<file path="config.mk">
export PLATFORM = ihp-sg13g2
export DESIGN_NAME = rf_wb_arbiter
export DESIGN_NICKNAME = d
export VERILOG_FILES = /design/src/rtl/rf_pkg.sv /design/src/rtl/rr_arbiter.sv /design/src/rtl/rf_wb_arbiter.sv
export SDC_FILE = /design/constraint.sdc
export NUM_CORES = 1
export LEC_CHECK = 0
export BUFFER_PORTS_ARGS = -buffer_cell sg13g2_buf_2
export CORE_MARGIN = 20
export CORE_UTILIZATION = 46
export CTS_CLUSTER_DIAMETER = 50
export DETAILED_ROUTE_END_ITERATION = 10
export PLACE_DENSITY = 0.87
export SLEW_MARGIN = 30
export SYNTH_ARGS = -nofsm -noshare
export SYNTH_HDL_FRONTEND = slang
export SYNTH_SLANG_ARGS = --single-unit
</file>
<file path="constraint.sdc">
create_clock -name clk -period 2.77 [get_ports clk]
set_input_delay 0.277 -clock clk [delete_from_list [all_inputs] [get_ports clk]]
set_output_delay 0.277 -clock clk [all_outputs]
set_load 0.005 [all_outputs]
</file>
<file path="src/rtl/rf_pkg.sv">
// Shared constants and state type for the register-file writeback arbiter.
package rf_pkg;

    localparam int XLEN   = 32;
    localparam int REG_AW = 5;
    localparam int NREG   = 32;

    // INIT sweeps zeros into every register after reset; RUN arbitrates writebacks.
    typedef enum logic {
        INIT = 1'b0,
        RUN  = 1'b1
    } rf_state_e;

endpackage

</file>
<file path="src/rtl/rr_arbiter.sv">
// Combinational round-robin arbiter: one-hot grant to the first requester at or
// above ptr, wrapping around to index 0 when nothing above ptr is requesting.
module rr_arbiter #(
    parameter int NREQ = 3,
    parameter int PW   = (NREQ > 1) ? $clog2(NREQ) : 1
) (
    input  logic [NREQ-1:0] req,
    input  logic [PW-1:0]   ptr,
    output logic [NREQ-1:0] grant
);

    // Two priority passes: wrapped requesters (below ptr) first, then the
    // requesters at or above ptr overwrite them, so the lowest index >= ptr wins.
    always_comb begin
        // NOTE: every combinational output gets a default first so no path
        // leaves it unassigned, which would otherwise infer a latch.
        grant = '0;
        for (int k = NREQ - 1; k >= 0; k--) begin
            if (req[k] && (k < int'(ptr))) begin
                grant    = '0;
                grant[k] = 1'b1;
            end
        end
        for (int k = NREQ - 1; k >= 0; k--) begin
            if (req[k] && (k >= int'(ptr))) begin
                grant    = '0;
                grant[k] = 1'b1;
            end
        end
    end

endmodule

</file>
<file path="src/rtl/rf_wb_arbiter.sv">
// Register-file writeback arbiter: after reset it clears all registers one per
// clock, then shares the single write port among NREQ requesters round-robin.
// The write port is registered; a bypass view of the in-flight write is exported.
module rf_wb_arbiter
    import rf_pkg::*;
#(
    parameter int NREQ = 3,
    parameter int XLEN = rf_pkg::XLEN,
    parameter int AW   = rf_pkg::REG_AW
) (
    input  logic               clk,
    input  logic               rst_n,
    input  logic [NREQ-1:0]    i_req_valid,
    input  logic [NREQ*AW-1:0] i_req_addr,
    input  logic [NREQ*XLEN-1:0] i_req_data,
    output logic [NREQ-1:0]    o_req_ready,
    input  logic               i_rf_hold,
    output logic               o_we,
    output logic [AW-1:0]      o_waddr,
    output logic [XLEN-1:0]    o_wdata,
    input  logic [AW-1:0]      i_raddr1,
    input  logic [AW-1:0]      i_raddr2,
    output logic               o_byp_hit1,
    output logic               o_byp_hit2,
    output logic [XLEN-1:0]    o_byp_data1,
    output logic [XLEN-1:0]    o_byp_data2,
    output logic               o_init_done
);

    localparam int          PW       = (NREQ > 1) ? $clog2(NREQ) : 1;
    localparam logic [AW-1:0] LAST_REG = AW'(NREG - 1);

    rf_state_e       state_q, state_d;
    logic [AW-1:0]   cnt_q, cnt_d;
    logic [PW-1:0]   ptr_q, ptr_d;
    logic            we_d, init_done_d;
    logic [AW-1:0]   waddr_d;
    logic [XLEN-1:0] wdata_d;

    logic [NREQ-1:0] grant;
    logic            xfer;
    logic [AW-1:0]   sel_addr;
    logic [XLEN-1:0] sel_data;
    logic [PW-1:0]   sel_next_ptr;

    rr_arbiter #(
        .NREQ (NREQ),
        .PW   (PW)
    ) u_rr_arbiter (
        .req   (i_req_valid),
        .ptr   (ptr_q),
        .grant (grant)
    );

    // Grants only reach requesters in RUN and while the port is not held externally.
    assign o_req_ready = ((state_q == RUN) && !i_rf_hold) ? grant : '0;
    assign xfer        = |(i_req_valid & o_req_ready);

    // Select the winning requester's payload and the pointer value just past it.
    always_comb begin
        sel_addr     = '0;
        sel_data     = '0;
        sel_next_ptr = ptr_q;
        for (int k = 0; k < NREQ; k++) begin
            if (o_req_ready[k]) begin
                sel_addr     = i_req_addr[k*AW +: AW];
                sel_data     = i_req_data[k*XLEN +: XLEN];
                sel_next_ptr = (k == NREQ - 1) ? '0 : PW'(k + 1);
            end
        end
    end

    // Next-state and next-output logic: clear sweep in INIT, arbitrated write in RUN.
    always_comb begin
        state_d     = state_q;
        cnt_d       = cnt_q;
        ptr_d       = ptr_q;
        we_d        = 1'b0;
        waddr_d     = o_waddr;
        wdata_d     = o_wdata;
        init_done_d = o_init_done;
        case (state_q)
            INIT: begin
                we_d    = 1'b1;
                waddr_d = cnt_q;
                wdata_d = '0;
                cnt_d   = cnt_q + AW'(1);
                if (cnt_q == LAST_REG) begin
                    state_d     = RUN;
                    init_done_d = 1'b1;
                end
            end
            RUN: begin
                if (xfer) begin
                    // Register 0 is hardwired: accept the request but drop the write.
                    we_d    = |sel_addr;
                    waddr_d = sel_addr;
                    wdata_d = sel_data;
                    ptr_d   = sel_next_ptr;
                end
            end
            default: state_d = INIT;
        endcase
    end

    // State, sweep counter, pointer and the registered write port.
    always_ff @(posedge clk or negedge rst_n) begin
        if (!rst_n) begin
            state_q     <= INIT;
            cnt_q       <= '0;
            ptr_q       <= '0;
            o_we        <= 1'b0;
            o_waddr     <= '0;
            o_wdata     <= '0;
            o_init_done <= 1'b0;
        end else begin
            // NOTE: non-blocking assignments so every register samples the
            // pre-edge values, independent of statement order.
            state_q     <= state_d;
            cnt_q       <= cnt_d;
            ptr_q       <= ptr_d;
            o_we        <= we_d;
            o_waddr     <= waddr_d;
            o_wdata     <= wdata_d;
            o_init_done <= init_done_d;
        end
    end

    // Bypass: the in-flight write matches a non-zero read address; never during the sweep.
    assign o_byp_hit1  = (state_q == RUN) && o_we && (o_waddr == i_raddr1) && (|i_raddr1);
    assign o_byp_hit2  = (state_q == RUN) && o_we && (o_waddr == i_raddr2) && (|i_raddr2);
    assign o_byp_data1 = o_wdata;
    assign o_byp_data2 = o_wdata;

endmodule
</file>
Yosys cells after proc, flatten, opt, wreduce, memory -nomap -nowiden:

Index checks and enable logic that the tools add are counted.

* register bits: 47
* bits in latches: 0
* memory bits (writable): 0
* ROM bits: 0
* bits of input ports: 127
* output and inout bits: 108
* word-level logic and storage cells: 64
* memories kept: 0

* add/subtract/negate cells: 1
* multipliers: 0
* divide/modulo/power cells: 0
* order comparisons: 6
* eq/ne operators: 4
* shift operators: 0
* muxes and demuxes: 24
* bitwise logic cells: 2
* reductions and logical operators: 20

Operators with widths (count)
* two-way mux 32 bit: 4
* one-hot mux 32 bit (2 select lines): 1
* two-way mux 3 bit: 7
* two-way mux 5 bit: 4
* OR reduction 5 bit: 3
* logical AND 1 bit: 12
* == test 5 bit: 2
* one-hot mux 5 bit (2 select lines): 1
* two-way mux 2 bit: 3
* adder 5 x 1 -> 5 bit (second input constant): 1
* == test 5 bit (second input constant): 1
* >= comparator 1 x 2 -> 1 bit (first input constant): 2
* < comparator 1 x 2 -> 1 bit (first input constant): 2
* AND 3 bit: 1
* two-way mux 1 bit: 3
* AND reduction 3 bit: 1
* nonzero test 3 bit: 1
* OR reduction 3 bit: 1
* >= comparator 2 bit (first input constant): 1
* < comparator 2 bit (first input constant): 1
* != test 2 x 1 -> 1 bit (second input constant): 1
* one-hot mux 1 bit (2 select lines): 1
* AND reduction 2 bit: 1
* zero test 1 bit: 1
* inverter 1 bit: 1

Logic depth before layout (Yosys ltp):

Gate-level depths: netlist (run 1).

* depth after elaboration: 15
* mapped depth: 8
* gate-level depth less buffers: 5

Hierarchy:

From an unflattened synthesis (run 1), not the netlist that was laid out.

* cells, all modules: 357
* area, all modules: 5538.0 um2

By module, submodules not included
* rf_wb_arbiter: instances 1, cells an instance 344, area an instance 5423.7 um2, sequential area each 2302.5 um2
* rr_arbiter: instances 1, cells an instance 13, area an instance 114.3 um2, sequential area each 0.0 um2

Least setup slack after synthesis (run 1):

No wires, ideal clock.

* path type: input to output
* from: in i_req_valid[2]
* to: out o_req_ready[1]
* data arrival time: 0.935 ns
* data required time: 2.493 ns
* path slack: 1.558 ns
* stages on the path: 6
* path buffers: 3
* path through: nor2b_2 -> o21ai_1 -> and4_1 -> buf_4 -> buf_1 -> buf_1

* cells in the longest elaborated chain, start to end: 5

Ends and longest elaborated chain
* start: declaration: line rf_wb_arbiter.sv:13 `input logic [NREQ-1:0] i_req_valid,`
* logical AND 1 bit: line rr_arbiter.sv:25 `if (req[k] && (k >= int'(ptr))) begin`
* two-way mux 3 bit (3 in series): line rr_arbiter.sv:25
* two-way mux 3 bit: line rf_wb_arbiter.sv:56 `assign o_req_ready = ((state_q == RUN) && !i_rf_hold) ? grant : '0;`
* end: declaration: line rf_wb_arbiter.sv:16 `output logic [NREQ-1:0] o_req_ready,`

Every way passes these cells.

Worst setup path after layout (run 1):

* from: reg state_q
* to: reg o_wdata[8] (netlist: o_byp_data1[8])

* cells in the longest elaborated chain, start to end: 7
* elaborated cells on any way between the ends: 11
* classes of those cells: eq/ne: 1; mux: 6; bitwise: 2; reduce/logical: 2

Ends and longest elaborated chain
* start: declaration: line rf_wb_arbiter.sv:33 `rf_state_e state_q, state_d;`
* start signal: assignment: line rf_wb_arbiter.sv:119 `state_q <= state_d;`
* logical AND 1 bit: line rf_wb_arbiter.sv:56
* two-way mux 3 bit: line rf_wb_arbiter.sv:56
* two-way mux 32 bit (3 in series): line rf_wb_arbiter.sv:65 `if (o_req_ready[k]) begin`
* two-way mux 32 bit: line rf_wb_arbiter.sv:94 `if (xfer) begin`
* one-hot mux 32 bit (2 select lines): line rf_wb_arbiter.sv:82 `case (state_q)`
* end signal: assignment: line rf_wb_arbiter.sv:124 `o_wdata <= wdata_d;`
* end: declaration: line rf_wb_arbiter.sv:20 `output logic [XLEN-1:0] o_wdata,`

Parallel ways exist; a longest one is shown, timed or not. The select of a mux whose other input is x is not followed.
A chain may end at the register's enable or synchronous reset.

==> metrics.txt, run 1 <==
Via density 5.60; commonest non-fill, non-tap cells in the layout 235 x buf_2, 47 x dfrbpq_1, 39 x inv_1; fin area about 7000 um2; XOR/XNOR Fraction of Synth Area between 3 and 4%; Yosys cell types 27; Compound-Gate Fraction of Synth Area between 10% and 20%; startpoint types register; Setup CP Type register to register; Post-Synthesis Cells 350; pin count of the biggest net entering global routing 9; CP endpoint kind register; DRT Pass-1 Iters 4; Bufs and invs on worst path 4; Lkg Pwr 283 nW; vias in the first global route approximately 3,200; Mapped Area between 5000 and 6000 um2; DP Area about 7000 um2; min Tclk post-route ~1.7 ns; GRT Total Usage about a tenth; Max Fclk 0.588 GHz; syn_nets roughly 480; ys flop type dfrbpq_1; max-fanout violation count 0; RSZ-0062 raised after global routing no; TritonCTS clock tree built; synth warn 1; post-layout util between 60 and 70%; largest family of logic cells by synthesized area compound AO/OA/AOI/OAI gates; status finished clean; max cap viols 0; CP Launch Point state_q; Initial DRC Count between 200 and 250; clk_skew about 0.0073 ns; Die X ~150 um; residual DRC count 0; Core Rows 27; Tot Pwr roughly 2.8 mW; port bufs roughly 230; Layout Nets ~670; Initial Util between 40% and 50%; Core Region between 10,000 and 15,000 um2; final WL 16.4 mm; Post-CTS Setup Inserts 0; share of the synthesized area in the top cell type between 40 and 50%; r2r worst-path depth 9; dpl ws 1.03 ns; drt wl/cell 30.5 um; syn_area_per_cell between 10 and 15 um2; area leader, netlist dfrbpq_1; Area Growth Syn to Fin 34.9%; Reg-to-Reg End o_byp_data1[8]; slowest stage cell, crit path dfrbpq_1; Routed Antenna Nets 0; Largest stage delay, worst path ~0.27 ns; synth top area cells dfrbpq_1 45%, buf_1 11%, a221oi_1 10%; CTS resizes 0; Worst VDD drop around 5000 uV; critical-path cell list nor2b_1 > nand2_1 > a21oi_1 > buf_1 > buf_1 > buf_1 > buf_1 > a221oi_1 > o21ai_1; routed wl Metal4 between 200 and 300 um; sequential fraction of the synthesis area between 40 and 50%; die area 21,200 um2; final hold viol count 0; Clock Tree Root buf_4; WL Metal3 about 7.4 mm; IO Count roughly 240; pwr dens slightly above 400 nW/um2; share of layout cells above drive strength 1 a little under half; antenna violations before repair 0; depth of the CTS H-tree 3; commonest non-fill, non-tap cell in the layout buf_2; global-route wire length before repair around 24 mm; clk slew on worst S/H paths 0.05 ns; worst-skew pair later-pin latency 0.23 ns; worst endpoint required time approximately 2.9 ns; tap cells 0; CP dominant cell by count buf_1; via count slightly above 3,000; Simple-Gate Fraction of Synth Area ~15%; CP max FO 8; FF-to-FF setup slack approximately 1.1 ns; Final period util just over 60%; mux contribution to synthesized area 0%; setup_tns 0 ns; Clock Sinks 47; TritonCTS Buffers 9; worst setup margin between 1 and 1.5 ns; die extent in y around 150 um; hold_buf cts 0; Bufs on Longest Clock Path 2; #FFs+latches synth 47; Slew Limit Headroom ~84%; Metal2 wire length between 8 and 9 mm; reg2reg start state_q; GP Congestion ~0.6; CP top delay family buffers and inverters; antenna cells 0; HP Class input pin to asynchronous set/reset pin; Worst-Margin Slew roughly 0.40 ns; GRT overflow 0; fin. max-slew vios 0; placed wire-length estimate 14.3 mm; worst endpoint data arrival time about 1.8 ns; Finish-stage setup viols 0
-- cells in the mapped netlist, types with 4 or more instances --
cell,n
or2_1,5
o21ai_1,36
inv_1,38
nor4_1,7
xor2_1,4
and2_1,33
nor2b_1,5
a221oi_1,36
a21oi_1,5
nor2_1,6
dfrbpq_1,47
buf_1,78
nand2_1,7
xnor2_1,9
a22oi_1,5
a21o_1,5
nand3b_1,4
-- how the worst max path moves through the flow --
stage | to | cells after the start
CTS | o_byp_data1[8] | 9
floorplan | o_req_ready[1] | 6
global route | o_byp_data1[8] | 9
global placement | o_byp_data1[12] | 7
finish | o_byp_data1[8] | 9
detailed placement | o_byp_data1[8] | 9
-- where the power goes --
part           internal, mW  total (mW)  switching (mW)
registers              1.29        1.48           0.191
clock network         0.121       0.265           0.144
logic                 0.576        1.09           0.514
-- routing by layer --
| layer | track usage (%) | vias up | share of wire (%) |
|---|---|---|---|
| Metal1 | - | 1554 | - |
| Metal2 | 25.5 | 1404 | 53 |
| Metal3 | 16.0 | 57 | 45 |
| Metal4 | 0 | 3 | 1.6 |
| Metal5 | 0 | - | 0.097 |
-- sequential cells by signal, indices dropped and copies added, names as in the netlist --
signal and cells:
o_byp_data1 32, cnt_q 5, o_waddr 5, ptr_q 2
o_init_done 1, o_we 1, state_q 1
-- layout make-up --
cell class,instances,area [um2]
fill,577,3840
inverter,38,207
multi-input combinational,180,1950
clock inverter,1,5.44
sequential,47,2300
timing repair buffer,264,2340
clock buffer,9,131
-- logic make-up (layout without fill, tap and decap cells) --
group,count (synthesis),count (layout)
AO/OA/AOI/OAI,87,87
XOR/XNOR,13,13
buffers and inverters,123,312
flip-flops,47,47
AND/OR/NAND/NOR,80,80
-- per-stage QoR --
stage               hold slack [ns]  std cells
finish                        0.244        539
global route                  0.222        539
CTS                           0.235        539
detailed placement            0.277        529
global placement              0.272        529
floorplan                     0.268        350
No activity file was read; power rests on OpenSTA's default activity.
==> inputs of run 2 (changes only) <==
Settings changed: CORE_UTILIZATION 46 to 43, PLACE_DENSITY 0.87 to 0.82.
Clock period 2.77 ns to 1.77 ns, I/O delays scaled along.
==> run 2 against run 1 <==
Critical endpoint is now o_byp_data1[9]. Global-route usage down 0.72 points. Largest cell class unchanged. Total power is 57% higher. Worst setup slack worse by 0.83 ns. Maximum frequency increased by 11%. Via count increased by 1.2%. Cell area rose by 1.2%. Die area increased by 5.0%.
==> metrics.txt, run 2 (synthesized netlist as in run 1, its figures left out) <==
Bufs on Longest Clock Path 2; worst-skew pair later-pin latency ~0.23 ns; TritonCTS Buffers 9; antenna cells 0; residual DRC count 0; clk_skew roughly 0.0083 ns; Worst VDD drop between 5000 and 6000 uV; antenna violations before repair 0; final hold viol count 0; filler instances 630; NetSw ~1.3 mW; sequential power share a little over half; Lkg Pwr between 300 and 400 nW; CP endpoint kind register; Clock power frac a little under a tenth; sw frac between 20 and 30%; FF-to-FF setup slack 0.24 ns; Initial Util 44.6%; Initial DRC Count 175; Layout Nets just under 700; Core Rows 28; TritonCTS clock tree built; CTS resizes 0; Setup CP Type register to register; vias in the first global route ~3,200; worst endpoint data arrival time 1.62 ns; pwr dens between 600 and 700 nW/um2; DRT Pass-1 Iters 4; Area Growth Syn to Fin 36.5%; dpl ws 0.271 ns; die area between 20,000 and 25,000 um2; drt wl/cell 29.6 um; IO Count about 240; placed wire-length estimate approximately 14 mm; max cap viols 0; Routed Antenna Nets 0; pin count of the biggest net entering global routing 9; fin. max-slew vios 0; hold_buf cts 0; final WL between 15 and 20 mm; HP Class input pin to register; worst endpoint required time ~1.9 ns; Clock Sinks 47; status finished clean; worst setup margin approximately 0.24 ns; combinational power share 38.3%; commonest non-fill, non-tap cells in the layout 234 x buf_2, 47 x dfrbpq_1, 39 x inv_1; Max Fclk ~0.65 GHz; max reg flops 32; startpoint types register; die extent in y 149 um; via count ~3,100; CP dominant cell by count buf_1; GP Congestion between 0.6 and 0.7; Seq. cell area 2300 um2; min Tclk post-route between 1.5 and 2 ns; Slew Limit Headroom between 80 and 90%; clk slew on worst S/H paths approximately 0.050 ns; Clock Tree Root buf_4; GRT overflow 0; Core Region ~12,000 um2; Finish-stage setup viols 0; global-route wire length before repair 22.9 mm; multi-input gate area in the final layout between 1500 and 2000 um2; Die X ~150 um; max-fanout violation count 0; GRT Total Usage under 10%; Pint around 3.1 mW; Via density between 5 and 6; slowest stage cell, crit path dfrbpq_1; critical-path cell list nor2b_1 > and4_1 > buf_1 > buf_1 > buf_1 > a221oi_1 > o21ai_1; port bufs around 230; Post-CTS Setup Inserts 0; Largest stage delay, worst path between 0.2 and 0.3 ns; share of layout cells above drive strength 1 44.8%; setup_tns 0 ns; RSZ-0062 raised after global routing no; commonest non-fill, non-tap cell in the layout buf_2; Final period util between 80% and 90%; tap cells 0; CP max FO 8; Worst-Margin Slew approximately 0.3 ns; depth of the CTS H-tree 3
-- run 2: changes by cell type in the layout (fill, tap and decap cells not counted) --
cell | before | now
buf_4 | 9 | 11
buf_2 | 235 | 234
buf_1 | 29 | 38
-- run 2: worst paths after layout --
kind / from / end / depth (start not counted)
max in group asynchronous: rst_n / o_byp_data1[12] / 3
max: state_q / o_byp_data1[9] / 7
min in group asynchronous: rst_n / state_q / 1
min: i_req_data[89] / o_byp_data1[25] / 3
max reg2reg: state_q / o_byp_data1[9] / 7
min reg2reg: o_init_done / o_init_done / 1
-- run 2: stage by stage --
stage               hold WS [ns]  util, %  cell area, um2  cells  power, mW
finish                     0.148     60.9            7030    549       4.45
global placement           0.273     59.7            6890    539       3.99
detailed placement         0.277     59.7            6890    539       4.05
global route               0.141     60.9            7030    549       4.68
floorplan                  0.268        -            5150    350       3.14
CTS                        0.144     60.9            7030    549       4.47
-- run 2: power groups by stage --
stage / Sequential, mW / Clock (mW) / Combinational (mW)
2_1_floorplan: 2.26 / 0 / 0.882
3_3_place_gp: 2.31 / 0 / 1.68
3_5_place_dp: 2.34 / 0 / 1.71
4_1_cts: 2.33 / 0.428 / 1.71
5_1_grt: 2.37 / 0.462 / 1.85
6_report: 2.32 / 0.424 / 1.70
-- run 2: layer usage --
layer | GRT usage, % | wire (um) | part of all wire [%] | vias up
Metal3 | 14.9 | 7360 | 45 | 87
Metal1 | - | - | - | 1576
Metal5 | 0 | 0 | 0 | -
Metal4 | 0 | 386 | 2.4 | 0
Metal2 | 23.7 | 8520 | 52 | 1391
-- run 2: area by class of cell --
| cell class | instances | area share, % |
|---|---|---|
| Timing Repair Buffer | 274 | 34.6 |
| Multi-Input combinational cell | 180 | 27.8 |
| Clock buffer | 9 | 1.86 |
| Clock inverter | 1 | 0.0775 |
| Inverter | 38 | 2.94 |
| Sequential cell | 47 | 32.8 |
-- run 2: worst max-delay path, delay by kind of cell (launching register included) --
family	cells	cell delay, ns
compound gates	2	0.19
flops	1	0.28
simple gates	2	0.43
buf+inv	3	0.50
==> inputs of run 3 (changes only) <==
Settings changed: CTS_BUF_LIST set to sg13g2_buf_16.
==> run 3 against run 2 <==
Count of clock-buffer cells in the layout stayed put. Largest power group unchanged. Highest routed layer unchanged. Sequential share of layout area down 1.2 points. Total power rose by 14%. Final cell count unchanged.
==> metrics.txt, run 3 (synthesized netlist as in run 1, its figures left out) <==
status finished clean; Die X 149 um; final WL 16.3 mm; share of layout cells above drive strength 1 roughly 45%; Via density around 5.6; placed wire-length estimate about 14 mm; Clock Tree Root buf_16; Slew Limit Headroom a little under 90%; port bufs between 200 and 250; CP endpoint kind register; Initial Util between 40 and 50%; depth of the CTS H-tree 3; fin. max-slew vios 0; Area Growth Syn to Fin 41.9%; die extent in y 149 um; clk slew on worst S/H paths approximately 0.020 ns; dpl ws 0.271 ns; Core Region between 10,000 and 15,000 um2; startpoint types register; worst-skew pair later-pin latency 0.16 ns; antenna cells 0; Layout Nets a little under 700; Bufs on Longest Clock Path 2; vias in the first global route around 3,100; hold_ws between 0.2 and 0.25 ns; residual DRC count 0; antenna violations before repair 0; hold_buf cts 0; HP Class input pin to register; Core Rows 28; max-fanout violation count 0; Worst-Margin Slew ~0.28 ns; TritonCTS Buffers 9; CP max FO 8; commonest non-fill, non-tap cell in the layout buf_2; via count between 3,000 and 4,000; worst endpoint required time 1.79 ns; drt wl/cell around 30 um; DRT Pass-1 Iters 4; Worst VDD drop ~14,000 uV; Setup CP Type register to register; Lkg Pwr ~320 nW; max reg flops 32; tap cells 0; global-route wire length before repair 23.0 mm; setup_tns 0 ns; RSZ-0062 raised after global routing no; Clock Sinks 47; min Tclk post-route 1.52 ns; Tot Pwr between 5 and 6 mW; Seq. cell area 2300 um2; commonest non-fill, non-tap cells in the layout 234 x buf_2, 47 x dfrbpq_1, 39 x inv_1; multi-input gate area in the final layout about 2000 um2; post-layout util between 60% and 70%; GP Congestion approximately 0.6; Routed Antenna Nets 0; TritonCTS clock tree built; Finish-stage setup viols 0; GRT overflow 0; worst endpoint data arrival time 1.54 ns; CTS resizes 0; Initial DRC Count between 150 and 200; GRT Total Usage a little under a tenth; pwr dens 697 nW/um2; filler instances roughly 600; final hold viol count 0; Post-CTS Setup Inserts 0; clk_skew ~0.002 ns; worst setup margin between 0.2 and 0.3 ns; Final period util around 86%; max cap viols 0; die area roughly 22,000 um2; pin count of the biggest net entering global routing 9; IO Count between 200 and 250; Max Fclk approximately 0.66 GHz
==> run 3: through the flow <==
step | area [um2] | instances
final | 7300 | 549
after global routing | 7300 | 549
after CTS | 7300 | 549
after detailed placement | 6890 | 539
after global placement | 6890 | 539
after floorplan | 5150 | 350
==> run 3: worst paths after layout <==
kind,startpoint,endpoint,slack [ns],cells after the start
worst max-delay path,state_q,o_byp_data1[9],0.25,7
worst min register to register,o_init_done,o_init_done,0.28,1
max in group asynchronous,rst_n,o_byp_data1[12],0.99,3
min in group asynchronous,rst_n,o_init_done,0.25,1
worst min-delay path,i_req_data[89],o_byp_data1[25],0.22,3
worst max register to register,state_q,o_byp_data1[9],0.25,7
==> run 3: final cells by class <==
type	instances	area share [%]
Clock buffer	9	5.59
Clock inverter	1	0.0745
Inverter	38	2.83
Multi-Input combinational cell	180	26.7
Sequential cell	47	31.5
Timing Repair Buffer	274	33.2
==> run 3: metal layers <==
layer   GRT usage (%)  wire length, um  up-vias
Metal4              0              447        0
Metal1              -                -     1576
Metal2           23.9             8480     1383
Metal5              0                0        -
Metal3           14.9             7350       96
==> run 3: critical path, cell delays in order, from the launching register on <==
cell and delay (ns):
dfrbpq_1 0.26, nor2b_1 0.16, and4_1 0.27, buf_1 0.21, buf_1 0.12, buf_1 0.17
a221oi_1 0.13, o21ai_1 0.06
==> run 3: where the power goes <==
part / switching [mW] / internal (mW) / total [mW]
logic: 0.789 / 0.916 / 1.71
clock network: 0.316 / 0.740 / 1.06
registers: 0.297 / 2.03 / 2.33
